--- src/rtl/rvb_xperm_seq_if.sv ---
// ----------------------------------------------------------------------------
// rvb_xperm_seq_if
// Handshake bundle between the issue/writeback logic and the sequential
// crossbar-permutation unit.
//   in_valid/in_ready : request handshake (mode, rs1, rs2 qualify in_valid)
//   flush             : synchronous abort from the pipeline
//   res_valid/res_ready: result handshake, res qualified by res_valid
// master = issue/writeback side, slave = permutation unit.
// ----------------------------------------------------------------------------
interface rvb_xperm_seq_if #(
    parameter int XLEN = 32
);
    logic            in_valid;
    logic            in_ready;
    logic [1:0]      mode;
    logic [XLEN-1:0] rs1;
    logic [XLEN-1:0] rs2;
    logic            flush;
    logic            res_valid;
    logic            res_ready;
    logic [XLEN-1:0] res;

    modport master (
        output in_valid, mode, rs1, rs2, flush, res_ready,
        input  in_ready, res_valid, res
    );

    modport slave (
        input  in_valid, mode, rs1, rs2, flush, res_ready,
        output in_ready, res_valid, res
    );
endinterface

--- src/rtl/rvb_xperm_seq.sv ---
// ----------------------------------------------------------------------------
// rvb_xperm_seq
// Multi-cycle xperm4 / xperm8 / xperm16 (and xperm32 when XLEN=64) unit.
// Each RUN cycle resolves LANES result elements: element i of the result is
// the rs1 element selected by the i-th rs2 element, or zero when that index
// is not below the element count N.
//
// Ports:
//   clk    : rising-edge clock
//   reset  : synchronous, active-high reset
//   io     : rvb_xperm_seq_if.slave
//            in_valid/in_ready, mode, rs1, rs2 - request side
//            flush                             - abort in-flight/pending op
//            res_valid/res_ready, res          - result side
// All outputs come straight from flops.
// ----------------------------------------------------------------------------
module rvb_xperm_seq #(
    parameter int XLEN  = 32,
    parameter int LANES = 4
) (
    input  logic            clk,
    input  logic            reset,
    rvb_xperm_seq_if.slave  io
);
    localparam int SH_W  = $clog2(XLEN);
    // Counter must hold N + LANES - 1 without wrapping (N <= XLEN/4).
    localparam int CNT_W = $clog2(XLEN) + 1;

    typedef enum logic [1:0] {
        IDLE = 2'd0,
        RUN  = 2'd1,
        DONE = 2'd2
    } state_e;

    state_e            state_q, state_d;
    logic [CNT_W-1:0]  cnt_q, cnt_d;
    logic [XLEN-1:0]   res_q, res_d;
    logic              res_valid_q, res_valid_d;
    logic              in_ready_q, in_ready_d;
    logic [XLEN-1:0]   rs1_q, rs1_d;
    logic [XLEN-1:0]   rs2_q, rs2_d;
    logic [1:0]        mode_q, mode_d;

    logic [2:0]        lg_sz;
    logic [CNT_W-1:0]  n_elem;
    logic [CNT_W-1:0]  cnt_next;
    logic              reserved;
    logic              last_step;

    // Resolve one result element e into acc. Element size is 1 << (mode+2)
    // bits. Elements at or beyond N are left untouched. The whole sz-bit
    // index is compared against N so high index bits force a zero result.
    function automatic logic [XLEN-1:0] write_elem(
        input logic [XLEN-1:0]  acc,
        input logic [XLEN-1:0]  tbl,
        input logic [XLEN-1:0]  idxv,
        input logic [1:0]       m,
        input logic [CNT_W-1:0] e
    );
        logic [2:0]       lg;
        logic [CNT_W-1:0] n;
        logic [XLEN-1:0]  mask;
        logic [XLEN-1:0]  idx;
        logic [XLEN-1:0]  val;
        logic [SH_W-1:0]  dst_sh;
        logic [SH_W-1:0]  src_sh;
        lg         = {1'b0, m} + 3'd2;
        n          = CNT_W'(XLEN >> lg);
        mask       = ~({XLEN{1'b1}} << (8'd1 << lg));
        write_elem = acc;
        if (e < n) begin
            dst_sh = SH_W'(e) << lg;
            idx    = (idxv >> dst_sh) & mask;
            if (idx < XLEN'(n)) begin
                src_sh = SH_W'(idx) << lg;
                val    = (tbl >> src_sh) & mask;
            end else begin
                val = '0;
            end
            write_elem = (acc & ~(mask << dst_sh)) | (val << dst_sh);
        end
    endfunction

    always_comb begin
        lg_sz     = {1'b0, mode_q} + 3'd2;
        // Reserved word mode at XLEN=32 yields N=1, i.e. a single RUN cycle.
        n_elem    = CNT_W'(XLEN >> lg_sz);
        reserved  = (XLEN == 32) && (mode_q == 2'b11);
        cnt_next  = cnt_q + CNT_W'(LANES);
        last_step = (cnt_next >= n_elem);
    end

    always_comb begin
        state_d     = state_q;
        cnt_d       = cnt_q;
        res_d       = res_q;
        res_valid_d = res_valid_q;
        in_ready_d  = in_ready_q;
        rs1_d       = rs1_q;
        rs2_d       = rs2_q;
        mode_d      = mode_q;

        if (io.flush) begin
            // Abort: result register is deliberately left as is.
            state_d     = IDLE;
            cnt_d       = '0;
            res_valid_d = 1'b0;
            in_ready_d  = 1'b1;
        end else begin
            case (state_q)
                IDLE: begin
                    if (io.in_valid) begin
                        rs1_d      = io.rs1;
                        rs2_d      = io.rs2;
                        mode_d     = io.mode;
                        res_d      = '0;
                        cnt_d      = '0;
                        in_ready_d = 1'b0;
                        state_d    = RUN;
                    end
                end
                RUN: begin
                    if (!reserved) begin
                        for (int l = 0; l < LANES; l++) begin
                            res_d = write_elem(res_d, rs1_q, rs2_q, mode_q,
                                               cnt_q + CNT_W'(l));
                        end
                    end
                    cnt_d = cnt_next;
                    if (last_step) begin
                        state_d     = DONE;
                        res_valid_d = 1'b1;
                    end
                end
                DONE: begin
                    if (io.res_ready) begin
                        state_d     = IDLE;
                        res_valid_d = 1'b0;
                        in_ready_d  = 1'b1;
                    end
                end
                default: begin
                    state_d     = IDLE;
                    res_valid_d = 1'b0;
                    in_ready_d  = 1'b1;
                end
            endcase
        end
    end

    // Control and result state; reset dominates flush and both handshakes.
    always_ff @(posedge clk) begin
        if (reset) begin
            state_q     <= IDLE;
            cnt_q       <= '0;
            res_q       <= '0;
            res_valid_q <= 1'b0;
            in_ready_q  <= 1'b1;
        end else begin
            state_q     <= state_d;
            cnt_q       <= cnt_d;
            res_q       <= res_d;
            res_valid_q <= res_valid_d;
            in_ready_q  <= in_ready_d;
        end
    end

    // Captured operands: only meaningful between acceptance and DONE.
    always_ff @(posedge clk) begin
        rs1_q  <= rs1_d;
        rs2_q  <= rs2_d;
        mode_q <= mode_d;
    end

    assign io.in_ready  = in_ready_q;
    assign io.res_valid = res_valid_q;
    assign io.res       = res_q;
endmodule

--- src/flat_wrapper.sv ---
// flat-port wrapper written by rule: the top's interface ports become plain ports
module rvb_xperm_seq_flat 
#(
    parameter int XLEN  = 32,
    parameter int LANES = 4
)
  (clk, reset, io_in_valid, io_mode, io_rs1, io_rs2, io_flush, io_res_ready, io_in_ready, io_res_valid, io_res);
  rvb_xperm_seq_if #(.XLEN(XLEN)) io_i ();
  input  logic clk;
  input  logic reset;
  input wire logic [$bits(io_i.in_valid)-1:0] io_in_valid;
  input wire logic [$bits(io_i.mode)-1:0] io_mode;
  input wire logic [$bits(io_i.rs1)-1:0] io_rs1;
  input wire logic [$bits(io_i.rs2)-1:0] io_rs2;
  input wire logic [$bits(io_i.flush)-1:0] io_flush;
  input wire logic [$bits(io_i.res_ready)-1:0] io_res_ready;
  output wire logic [$bits(io_i.in_ready)-1:0] io_in_ready;
  output wire logic [$bits(io_i.res_valid)-1:0] io_res_valid;
  output wire logic [$bits(io_i.res)-1:0] io_res;
  assign io_i.in_valid = io_in_valid;
  assign io_i.mode = io_mode;
  assign io_i.rs1 = io_rs1;
  assign io_i.rs2 = io_rs2;
  assign io_i.flush = io_flush;
  assign io_i.res_ready = io_res_ready;
  assign io_in_ready = io_i.in_ready;
  assign io_res_valid = io_i.res_valid;
  assign io_res = io_i.res;
  rvb_xperm_seq #(.XLEN(XLEN), .LANES(LANES)) u_core (.clk(clk), .reset(reset), .io(io_i));
endmodule
--- config.mk ---
export PLATFORM = asap7
export DESIGN_NAME = rvb_xperm_seq_flat
export DESIGN_NICKNAME = d
export VERILOG_FILES = /design/src/rtl/rvb_xperm_seq_if.sv /design/src/rtl/rvb_xperm_seq.sv /design/src/flat_wrapper.sv
export SDC_FILE = /design/constraint.sdc
export NUM_CORES = 1
export LEC_CHECK = 0
export ABC_AREA = 1
export BUFFER_PORTS_ARGS = -buffer_cell BUFx4_ASAP7_75t_R
export CAP_MARGIN = 20
export CORE_ASPECT_RATIO = 0.5
export CORE_MARGIN = 1
export CORE_UTILIZATION = 45
export CORNER = WC
export CTS_CLUSTER_DIAMETER = 30
export DETAILED_ROUTE_END_ITERATION = 10
export PLACE_DENSITY_LB_ADDON = 0.1
export SLEW_MARGIN = 40
export SYNTH_ARGS = -nofsm -noshare
export SYNTH_HDL_FRONTEND = slang
export SYNTH_SLANG_ARGS = --single-unit
export TNS_END_PERCENT = 5
--- constraint.sdc ---
# times in ps, capacitances in fF
create_clock -name clk -period 810 [get_ports clk]
set_clock_uncertainty 5 [all_clocks]
set_input_delay 162 -clock clk [delete_from_list [all_inputs] [get_ports clk]]
set_output_delay 162 -clock clk [all_outputs]
set_load 2 [all_outputs]
==> results by group, run 1 <==
Outcome
  – Outcome: complete, no violations

Setup path
  – Origin of the critical flop-to-flop path: u_core.mode_q[1]
  – Top delay family on crit path: buffers and inverters
  – CP cell instances: BUFx3, NAND2x2, BUFx2, NOR2x1, INVx1, OAI21x1, BUFx6f, AOI21x1, OAI21x1, NAND2x1, NAND3x1, NAND2x1, NAND2x1, AOI21x1, OAI21x1, AOI21x1
  – Critical path origin: u_core.mode_q[1]
  – CP Buf/Inv Count: 4
  – Startpoint class of the critical path: flip-flop
  – Setup CP Type: reg -> reg
  – WP data arrival: 841 ps
  – Worst-path fanout max: 27
  – FF-to-FF setup slack: between 20 and 30 ps
  – CP endpoint kind: flip-flop
  – CP max stage delay: 126 ps
  – Slowest-stage cell, CP: DFFHQNx3
  – WP data required: between 800 and 900 ps

Layout
  – Ratio of cells with drive above 1 in the final layout: 0.188
  – P&R area growth vs syn: 8.48%
  – Multi-input gate area: around 130 um2
  – Commonest non-fill, non-tap cells in the layout: NAND2x1, NOR2x1, AO21x1
  – Commonest non-fill, non-tap cell in the layout: NAND2x1
  – Post-layout util: 0.500
  – Layout Nets: 1824
  – Design Area, Final: between 150 and 200 um2
  – Ant. Diodes: 0
  – # fillers: 2126
  – Register area: 31.0 um2

Place
  – Gpl congestion: 0.677
  – Dpl hpwl: 4.16 mm
  – Pre-CTS setup slack: roughly 17 ps
  – PortBufs: 104
  – Post-DP Area: approximately 190 um2

Drt
  – DR WL/cell: approximately 2.8 um
  – Routed M3 length: 2.30 mm
  – Pre-antenna DRT Iters: 4
  – Via/cell ratio: 7.98
  – M4 wire length: between 700 and 800 um
  – DRC violation count after routing: 0
  – Drt first-iter violations: 377
  – DRT antenna net count: 0
  – M2 WL: 2.02 mm
  – Final wirelength: 5.20 mm
  – Routed via count: about 15000

Synthesis
  – Post-synthesis compound-gate area fraction: 0.386
  – Syn_nets: 1749
  – Synthesis-stage register bit count: about 110
  – Simple-gate portion of the synthesized area: 0.345
  – Seq/Total Area, Yosys: 0.173
  – Largest family of logic cells by synthesized area: compound AO/OA/AOI/OAI gates
  – Synth warnings: 1
  – Post-synthesis xor/xnor area fraction: 0.00180
  – Adder-cell share of the synthesized area: 0
  – Post-Syn Area: around 180 um2
  – Post-synthesis async set-or-reset flop share: 0
  – Synth Flop Type: DFFHQNx1
  – Avg Cell Area, Syn: 0.106 um2
  – Netlist cell types: 38
  – Synth Instances: 1678

Global route
  – Gr usage total: 0.129
  – Largest net degree at the start of global routing: 63
  – First-pass GRT wire length: 7.74 mm
  – Vias in the first global route: 13254
  – Overflow after GRT: 0

CTS
  – Root Buffer: BUFx8
  – Clock-pin transition on the worst setup and hold timing paths: 35 ps
  – Clock sink count: 106
  – Cts hold-fix bufs: 0
  – CTS tree: done
  – Setup bufs post-CTS: 0
  – Worst-case clock buffer depth: 2
  – Total CTS buffers: 9
  – Worst-Skew Late Latency: 88 ps
  – H-tree depth: 3

Timing
  – Final WS setup: 28.0 ps
  – Setup TNS Final: 0 ps
  – RSZ-0062 raised after global routing: false
  – Tmin final: ~780 ps
  – Relative slew slack: 0.399
  – Final slew viol count: 0
  – Final setup fails: 0
  – Fin. Hold Viols: 0
  – Slew @ Worst Pin: a little under 200 ps
  – Final Cycle Share: 0.965
  – Max Freq: 1280 MHz

Power and ir drop
  – Sequential share of power: 0.224
  – Leak Pwr: 2340 nW
  – Peak supply drop: 1.14 mV
  – Cell Int Power: roughly 0.35 mW
  – PwrDens: roughly 3700 mW/mm2
  – Psw: 0.369 mW
  – Final Power: 0.721 mW
  – Sw Share: 0.511
  – Clock Power Share: 0.134
  – Combinational group share of total power: 0.642

Min path
  – Hold Path Class: reg -> reg
  – Worst hold start: u_core.io.res_valid

Floorplan
  – Die width: between 30 and 40 um
  – Die height: 16.1 um
  – # rows: approximately 50
  – # IOs: 105
  – Core region area: 387 um2
  – Die Area: slightly below 500 um2
  – Initial Util: 0.461

Job
  – Max-cap viol count: 0
routing by layer:
metal | part of all wire | vias up | global-route usage
M1 | - | 5702 | -
M2 | 0.39 | 8120 | 0.319
M3 | 0.44 | 1101 | 0.233
M4 | 0.14 | 125 | 0.0549
M5 | 0.027 | 0 | 0.0247
M6 | 0 | 0 | 0
M7 | 0 | - | 0
cells in the mapped netlist, types with 8 or more instances:
library cell | count | area (um2)
NAND2x1 | 288 | 25.2
NOR2x1 | 212 | 18.5
AO21x1 | 194 | 17.0
AOI21x1 | 191 | 22.3
OAI21x1 | 180 | 21.0
INVx1 | 147 | 6.43
DFFHQNx1 | 106 | 30.9
BUFx2 | 65 | 4.74
AND2x2 | 55 | 4.81
OA21x2 | 42 | 4.29
OR3x1 | 36 | 3.15
AND3x1 | 19 | 1.66
BUFx3 | 19 | 1.66
NAND3x1 | 19 | 3.05
BUFx6f | 11 | 1.60
NOR2x2 | 9 | 1.31
OA211x2 | 9 | 1.05
AND4x1 | 8 | 0.816
NAND2x2 | 8 | 1.17
NOR3x1 | 8 | 1.28
power by group through the flow:
stage	clock network (mW)	registers, mW	logic (mW)
after global routing	0.101	0.163	0.480
after detailed placement	0	0.166	0.455
after CTS	0.0979	0.162	0.455
final	0.0967	0.162	0.463
after floorplan	0	0.161	0.393
after global placement	0	0.166	0.450
sequential cells by signal, indices dropped and copies added, names as in the netlist:
register and cells:
u_core.cnt_q 4, u_core.io.in_ready 1, u_core.io.res 32, u_core.io.res_valid 1, u_core.mode_q 2, u_core.rs1_q 32
u_core.rs2_q 32, u_core.state_q 2
cell families after synthesis:
logic type / count (synthesis)
XOR/XNOR: 2
AO/OA/AOI/OAI: 640
buffers and inverters: 264
flip-flops: 106
AND/OR/NAND/NOR: 666
timing repair:
item / in CTS / in global routing
setup endpoints to repair: 0 / 7
endpoints found under the hold margin: 0 / 0
resized for setup: 0 / 3
worst paths after layout:
check	cells past startpoint	end
setup / recovery	16	u_core.io.res[23]
hold / removal	2	u_core.io.res_valid
setup reg to reg	16	u_core.io.res[23]
hold reg to reg	2	u_core.io.res_valid
worst min-delay path, cell delays in order (launching register included):
cell      delay (ps)
DFFHQNx1          80
AO21x1            28
AOI21x1           13
area by class of cell:
cell class / instances / area share
clock buffer: 11 / 0.0110
timing repair buffer: 171 / 0.0902
sequential: 106 / 0.160
clock inverter: 5 / 0.00722
inverter: 157 / 0.0367
tap: 128 / 0.0193
multi-input combinational: 1308 / 0.676
per-stage QoR:
step	cells	hold WS, ps
6_report	1886	93.1
5_1_grt	1886	96.2
4_1_cts	1882	93.8
3_5_place_dp	1866	93.2
3_3_place_gp	1861	93.5
2_1_floorplan	1678	89.5
No activity file was read; power rests on OpenSTA's default activity.
==> inputs of run 2 (changes only) <==
==> constraint.sdc (replaced) <==
# times in ps, capacitances in fF
create_clock -name clk -period 660 [get_ports clk]
set_clock_uncertainty 5 [all_clocks]
set_input_delay 132 -clock clk [delete_from_list [all_inputs] [get_ports clk]]
set_output_delay 132 -clock clk [all_outputs]
set_load 2 [all_outputs]
==> run 2 against run 1 <==
The flow now finishes with violations (negative setup slack). Clock-buffer cell count unchanged. Final area increased by 9.7%. Hold slack got worse by 15 ps. Global-route usage increased by 0.83 points. First-iteration DRC count increased by 3.4%. Non-clock buffer count increased by 173. Final cell count increased by 9.2%. Fmax increased by 12%. Register-to-register slack got worse by 68 ps. Sequential share of layout area decreased by 1.4 points. Setup slack got worse by 68 ps. Critical path type unchanged.
==> results by group, run 2 (synthesis results as in run 1) <==
Outcome
  – Outcome: finished, violations left
  – Failing checks: negative setup slack

Job
  – Max-cap viol count: 0

Setup path
  – WP data required: 739 ps
  – Worst R2R End: u_core.io.res[13]
  – Startpoint class of the critical path: flip-flop
  – CP endpoint kind: flip-flop
  – Worst-path fanout max: 25
  – Worst Reg2Reg Path Length in Cells: 18
  – Origin of the critical flop-to-flop path: u_core.mode_q[1]
  – WP data arrival: 779 ps
  – FF-to-FF setup slack: -40 ps
  – Setup CP Type: reg -> reg

Power and ir drop
  – Leak Pwr: between 2000 and 3000 nW
  – PwrDens: 4620 mW/mm2
  – Peak supply drop: 1.90 mV
  – Final Power: 0.981 mW

CTS
  – Cts hold-fix bufs: 0
  – H-tree depth: 3
  – Root Buffer: BUFx8
  – Total CTS buffers: 9
  – Worst-case clock buffer depth: 2
  – CTS tree: done
  – Worst-Skew Late Latency: 88 ps
  – Clock sink count: 106
  – Clock-pin transition on the worst setup and hold timing paths: 34 ps

Min path
  – Hold Path End: u_core.io.res[20]
  – Hold Crit Depth: 2
  – Hold Path Class: in -> reg
  – Worst hold start: reset

Timing
  – Max Freq: 1430 MHz
  – Final slew viol count: 0
  – Slew @ Worst Pin: ~190 ps
  – Final WS setup: -40.2 ps
  – Tmin final: 700 ps
  – Final setup fails: 32
  – Final Cycle Share: 1.06
  – Relative slew slack: 0.394
  – RSZ-0062 raised after global routing: true
  – Fin. Hold Viols: 0

Layout
  – Commonest non-fill, non-tap cells in the layout: NAND2x1, NOR2x1, AO21x1
  – Commonest non-fill, non-tap cell in the layout: NAND2x1
  – P&R area growth vs syn: 18.9%
  – Ratio of cells with drive above 1 in the final layout: 0.266
  – Layout Nets: 1998
  – Fin cells: between 2000 and 2500
  – Ant. Diodes: 0
  – Post-layout util: 0.549

Place
  – Pre-CTS setup slack: -49.2 ps
  – Dpl hpwl: 4.41 mm
  – PortBufs: 104
  – Gpl congestion: 0.641
  – Post-Place Cells: 2019

Drt
  – Routed via count: 15868
  – DRC violation count after routing: 0
  – Pre-antenna DRT Iters: 4
  – Highest Signal Layer: M5
  – Routed M3 length: ~2.5 mm
  – M2 WL: 2.04 mm
  – Via/cell ratio: a little under 8
  – Drt first-iter violations: 390
  – M4 wire length: 785 um
  – Final wirelength: 5.53 mm
  – DR WL/cell: 2.69 um
  – DRT antenna net count: 0

Global route
  – Largest net degree at the start of global routing: between 60 and 70
  – Gr usage total: 0.137
  – First-pass GRT wire length: between 8 and 9 mm
  – Overflow after GRT: 0
  – Vias in the first global route: approximately 14000

Floorplan
  – Core region area: 387 um2
  – Die width: 30.2 um
  – Die Area: 486 um2
  – # rows: 51
  – Initial Util: 0.461
  – Die height: 16.1 um
  – # IOs: 105
-- run 2: layout make-up --
type | count | area [um2]
sequential | 106 | 31.0
clock buffer | 11 | 2.13
fill | 2246 | 175
timing repair buffer | 344 | 35.3
inverter | 157 | 7.19
multi-input combinational | 1309 | 132
tap | 128 | 3.73
clock inverter | 5 | 1.40
-- run 2: critical path, stage by stage (launching register included) --
cell      delay (ps)
DFFHQNx3         136
NAND2x2           37
BUFx6f            42
BUFx6f            33
NOR2x1            17
OAI21x1           30
NAND2x1           32
NAND2x2           36
BUFx12f           46
BUFx6f            36
NOR2x1            13
AO21x1            45
OAI21x1           23
OAI22x1           24
NAND2x1           35
OAI21x1           20
AO21x1            36
OAI21x1           20
AOI21x1           15
-- run 2: through the flow --
step | hold WS [ps] | TNS (ps) | area (um2)
6_report | 78.4 | -947 | 213
5_1_grt | 71.2 | -1569 | 213
2_1_floorplan | 89.5 | 0 | 179
3_3_place_gp | 92.4 | -844 | 204
4_1_cts | 74.2 | -975 | 211
3_5_place_dp | 94.3 | -1100 | 204
-- run 2: how the worst max path moves through the flow --
stage | start | to | slack [ps]
floorplan | u_core.mode_q[1] | u_core.io.res[13] | 2
global placement | u_core.mode_q[1] | u_core.io.res[22] | -42
detailed placement | u_core.mode_q[1] | u_core.io.res[22] | -49
CTS | u_core.mode_q[1] | u_core.io.res[15] | -37
global route | u_core.mode_q[1] | u_core.io.res[27] | -60
finish | u_core.mode_q[1] | u_core.io.res[13] | -40
-- run 2: routing by layer --
layer  global-route usage  up-vias
M1                      -     6049
M2                  0.319     8564
M3                  0.263     1116
M4                 0.0582      139
M5                 0.0288        0
M6                      0        0
M7                      0        -
-- run 2: where the power goes --
| group | switching [mW] | internal [mW] | total (mW) | leakage [nW] |
|---|---|---|---|---|
| Sequential | 0.0226 | 0.174 | 0.197 | 303 |
| Combinational | 0.394 | 0.270 | 0.666 | 2400 |
| Clock | 0.0618 | 0.0560 | 0.118 | 54.0 |
| Total | 0.478 | 0.500 | 0.981 | 2760 |
-- run 2: timing repair --
| action | CTS | global route |
|---|---|---|
| endpoints found under the setup margin | 32 | 32 |
| pin swaps | 26 | 15 |
| gates resized for setup | 38 | 11 |
| setup buffers | 17 | 2 |
| gates cloned | 1 | 1 |
==> inputs of run 3 (changes only) <==
--- a/config.mk
+++ b/config.mk
@@ -15,6 +15,7 @@
 export CTS_CLUSTER_DIAMETER = 30
 export DETAILED_ROUTE_END_ITERATION = 10
 export PLACE_DENSITY_LB_ADDON = 0.1
+export RECOVER_POWER = 50
 export SLEW_MARGIN = 40
 export SYNTH_ARGS = -nofsm -noshare
 export SYNTH_HDL_FRONTEND = slang
==> run 3 against run 2 <==
The run still ends with negative setup slack unresolved. Non-clock buffer count stayed put. Largest power group unchanged. Fmax stayed put. Final area is 0.14% lower. Register-to-register slack hardly changed. Global-route usage stayed put.
==> results by group, run 3 (synthesis results as in run 1) <==
Timing
  – Slew @ Worst Pin: around 210 ps
  – Final WS setup: -40.2 ps
  – Final Cycle Share: 1.06
  – Max Freq: 1430 MHz
  – Final slew viol count: 0
  – Final setup fails: 32
  – RSZ-0062 raised after global routing: true
  – Tmin final: 700 ps
  – Setup TNS Final: -947 ps
  – Hold Slack: 78.4 ps
  – Relative slew slack: 0.347
  – Fin. Hold Viols: 0

Layout
  – Ratio of cells with drive above 1 in the final layout: 0.266
  – Commonest non-fill, non-tap cell in the layout: NAND2x1
  – Design Area, Final: roughly 210 um2
  – P&R area growth vs syn: 18.8%
  – Layout Nets: 1998
  – Ant. Diodes: 0
  – Commonest non-fill, non-tap cells in the layout: NAND2x1, NOR2x1, AO21x1
  – Post-layout util: 0.548

Drt
  – Drt first-iter violations: 390
  – DR WL/cell: 2.69 um
  – Via/cell ratio: 7.71
  – Routed via count: 15873
  – DRC violation count after routing: 0
  – Pre-antenna DRT Iters: 4
  – Final wirelength: 5.53 mm
  – DRT antenna net count: 0

CTS
  – Worst-case clock buffer depth: 2
  – Worst-Skew Late Latency: approximately 88 ps
  – H-tree depth: 3
  – Clock sink count: about 110
  – Clock-pin transition on the worst setup and hold timing paths: approximately 34 ps
  – Root Buffer: BUFx8
  – CTS tree: done
  – Cts hold-fix bufs: 0
  – Total CTS buffers: 9

Setup path
  – Worst Reg2Reg Path Length in Cells: 18
  – FF-to-FF setup slack: -40 ps
  – CP endpoint kind: flip-flop
  – Startpoint class of the critical path: flip-flop
  – WP data required: 739 ps
  – WP data arrival: 779 ps
  – Worst-path fanout max: 25
  – Setup CP Type: reg -> reg
  – Origin of the critical flop-to-flop path: u_core.mode_q[1]
  – Worst R2R End: u_core.io.res[13]

Place
  – Pre-CTS setup slack: -49.2 ps
  – PortBufs: 104
  – Post-DP Area: 204 um2
  – Dpl hpwl: 4.41 mm
  – Gpl congestion: 0.641

Floorplan
  – # IOs: 105
  – Initial Util: 0.461
  – Die Area: ~490 um2
  – # rows: 51
  – Die width: ~30 um
  – Core region area: 387 um2
  – Die height: 16.1 um

Power and ir drop
  – Combinational group share of total power: 0.679
  – Peak supply drop: 1.90 mV
  – Psw: 0.478 mW
  – Sw Share: 0.488
  – Clock Power Share: 0.120
  – PwrDens: 4620 mW/mm2
  – Cell Int Power: 0.500 mW
  – Sequential share of power: 0.201
  – Leak Pwr: 2750 nW

Min path
  – Worst hold start: reset
  – Hold Path Class: in -> reg
  – Hold Path End: u_core.io.res[20]
  – Hold Crit Depth: 2

Global route
  – Overflow after GRT: 0
  – Vias in the first global route: 14374
  – Gr usage total: 0.137
  – First-pass GRT wire length: 8.19 mm
  – Largest net degree at the start of global routing: 63

Job
  – Max-cap viol count: 0

Outcome
  – Outcome: finished, violations left
  – Failing checks: negative setup slack
[run 3: power groups by stage]
stage | Sequential [mW] | Combinational [mW] | Clock, mW
4_1_cts | 0.197 | 0.654 | 0.119
3_3_place_gp | 0.202 | 0.623 | 0
2_1_floorplan | 0.197 | 0.482 | 0
6_report | 0.197 | 0.666 | 0.118
3_5_place_dp | 0.202 | 0.630 | 0
5_1_grt | 0.198 | 0.689 | 0.124
[run 3: layer usage]
metal,share of wire,up-vias,wire length [um],global-route usage
M7,0,-,0,0
M6,0,0,0,0
M5,0.030,0,168,0.0288
M4,0.14,139,785,0.0582
M3,0.46,1116,2540,0.263
M2,0.37,8569,2040,0.319
M1,-,6049,-,-
[run 3: cell type report]
cell class                 count  area [um2]
inverter                     157        7.19
sequential                   106        31.0
fill                        2249         175
multi-input combinational   1309         132
tap                          128        3.73
clock buffer                  11        2.13
clock inverter                 5        1.40
timing repair buffer         344        35.0
[run 3: how the worst max path moves through the flow]
stage,startpoint,end,slack [ps],cells past startpoint
after global placement,u_core.mode_q[1],u_core.io.res[22],-42,15
after CTS,u_core.mode_q[1],u_core.io.res[15],-37,16
final,u_core.mode_q[1],u_core.io.res[13],-40,18
after detailed placement,u_core.mode_q[1],u_core.io.res[22],-49,15
after floorplan,u_core.mode_q[1],u_core.io.res[13],2,18
after global routing,u_core.mode_q[1],u_core.io.res[27],-60,18
[run 3: worst max-delay path: stages (launching register included)]
cell,delay [ps]
DFFHQNx3,136
NAND2x2,37
BUFx6f,42
BUFx6f,33
NOR2x1,17
OAI21x1,30
NAND2x1,32
NAND2x2,36
BUFx12f,46
BUFx6f,36
NOR2x1,13
AO21x1,45
OAI21x1,23
OAI22x1,24
NAND2x1,35
OAI21x1,20
AO21x1,36
OAI21x1,20
AOI21x1,15
[run 3: what timing repair did]
action	4_1_cts	5_1_grt
gates cloned	1	1
setup endpoints to repair	32	32
pin swaps	26	15
setup buffers	17	2
resized for setup	38	11
[run 3: through the flow]
stage,power (mW),cells
2_1_floorplan,0.679,1678
3_3_place_gp,0.825,2017
3_5_place_dp,0.832,2019
4_1_cts,0.971,2053
5_1_grt,1.01,2060
6_report,0.980,2060
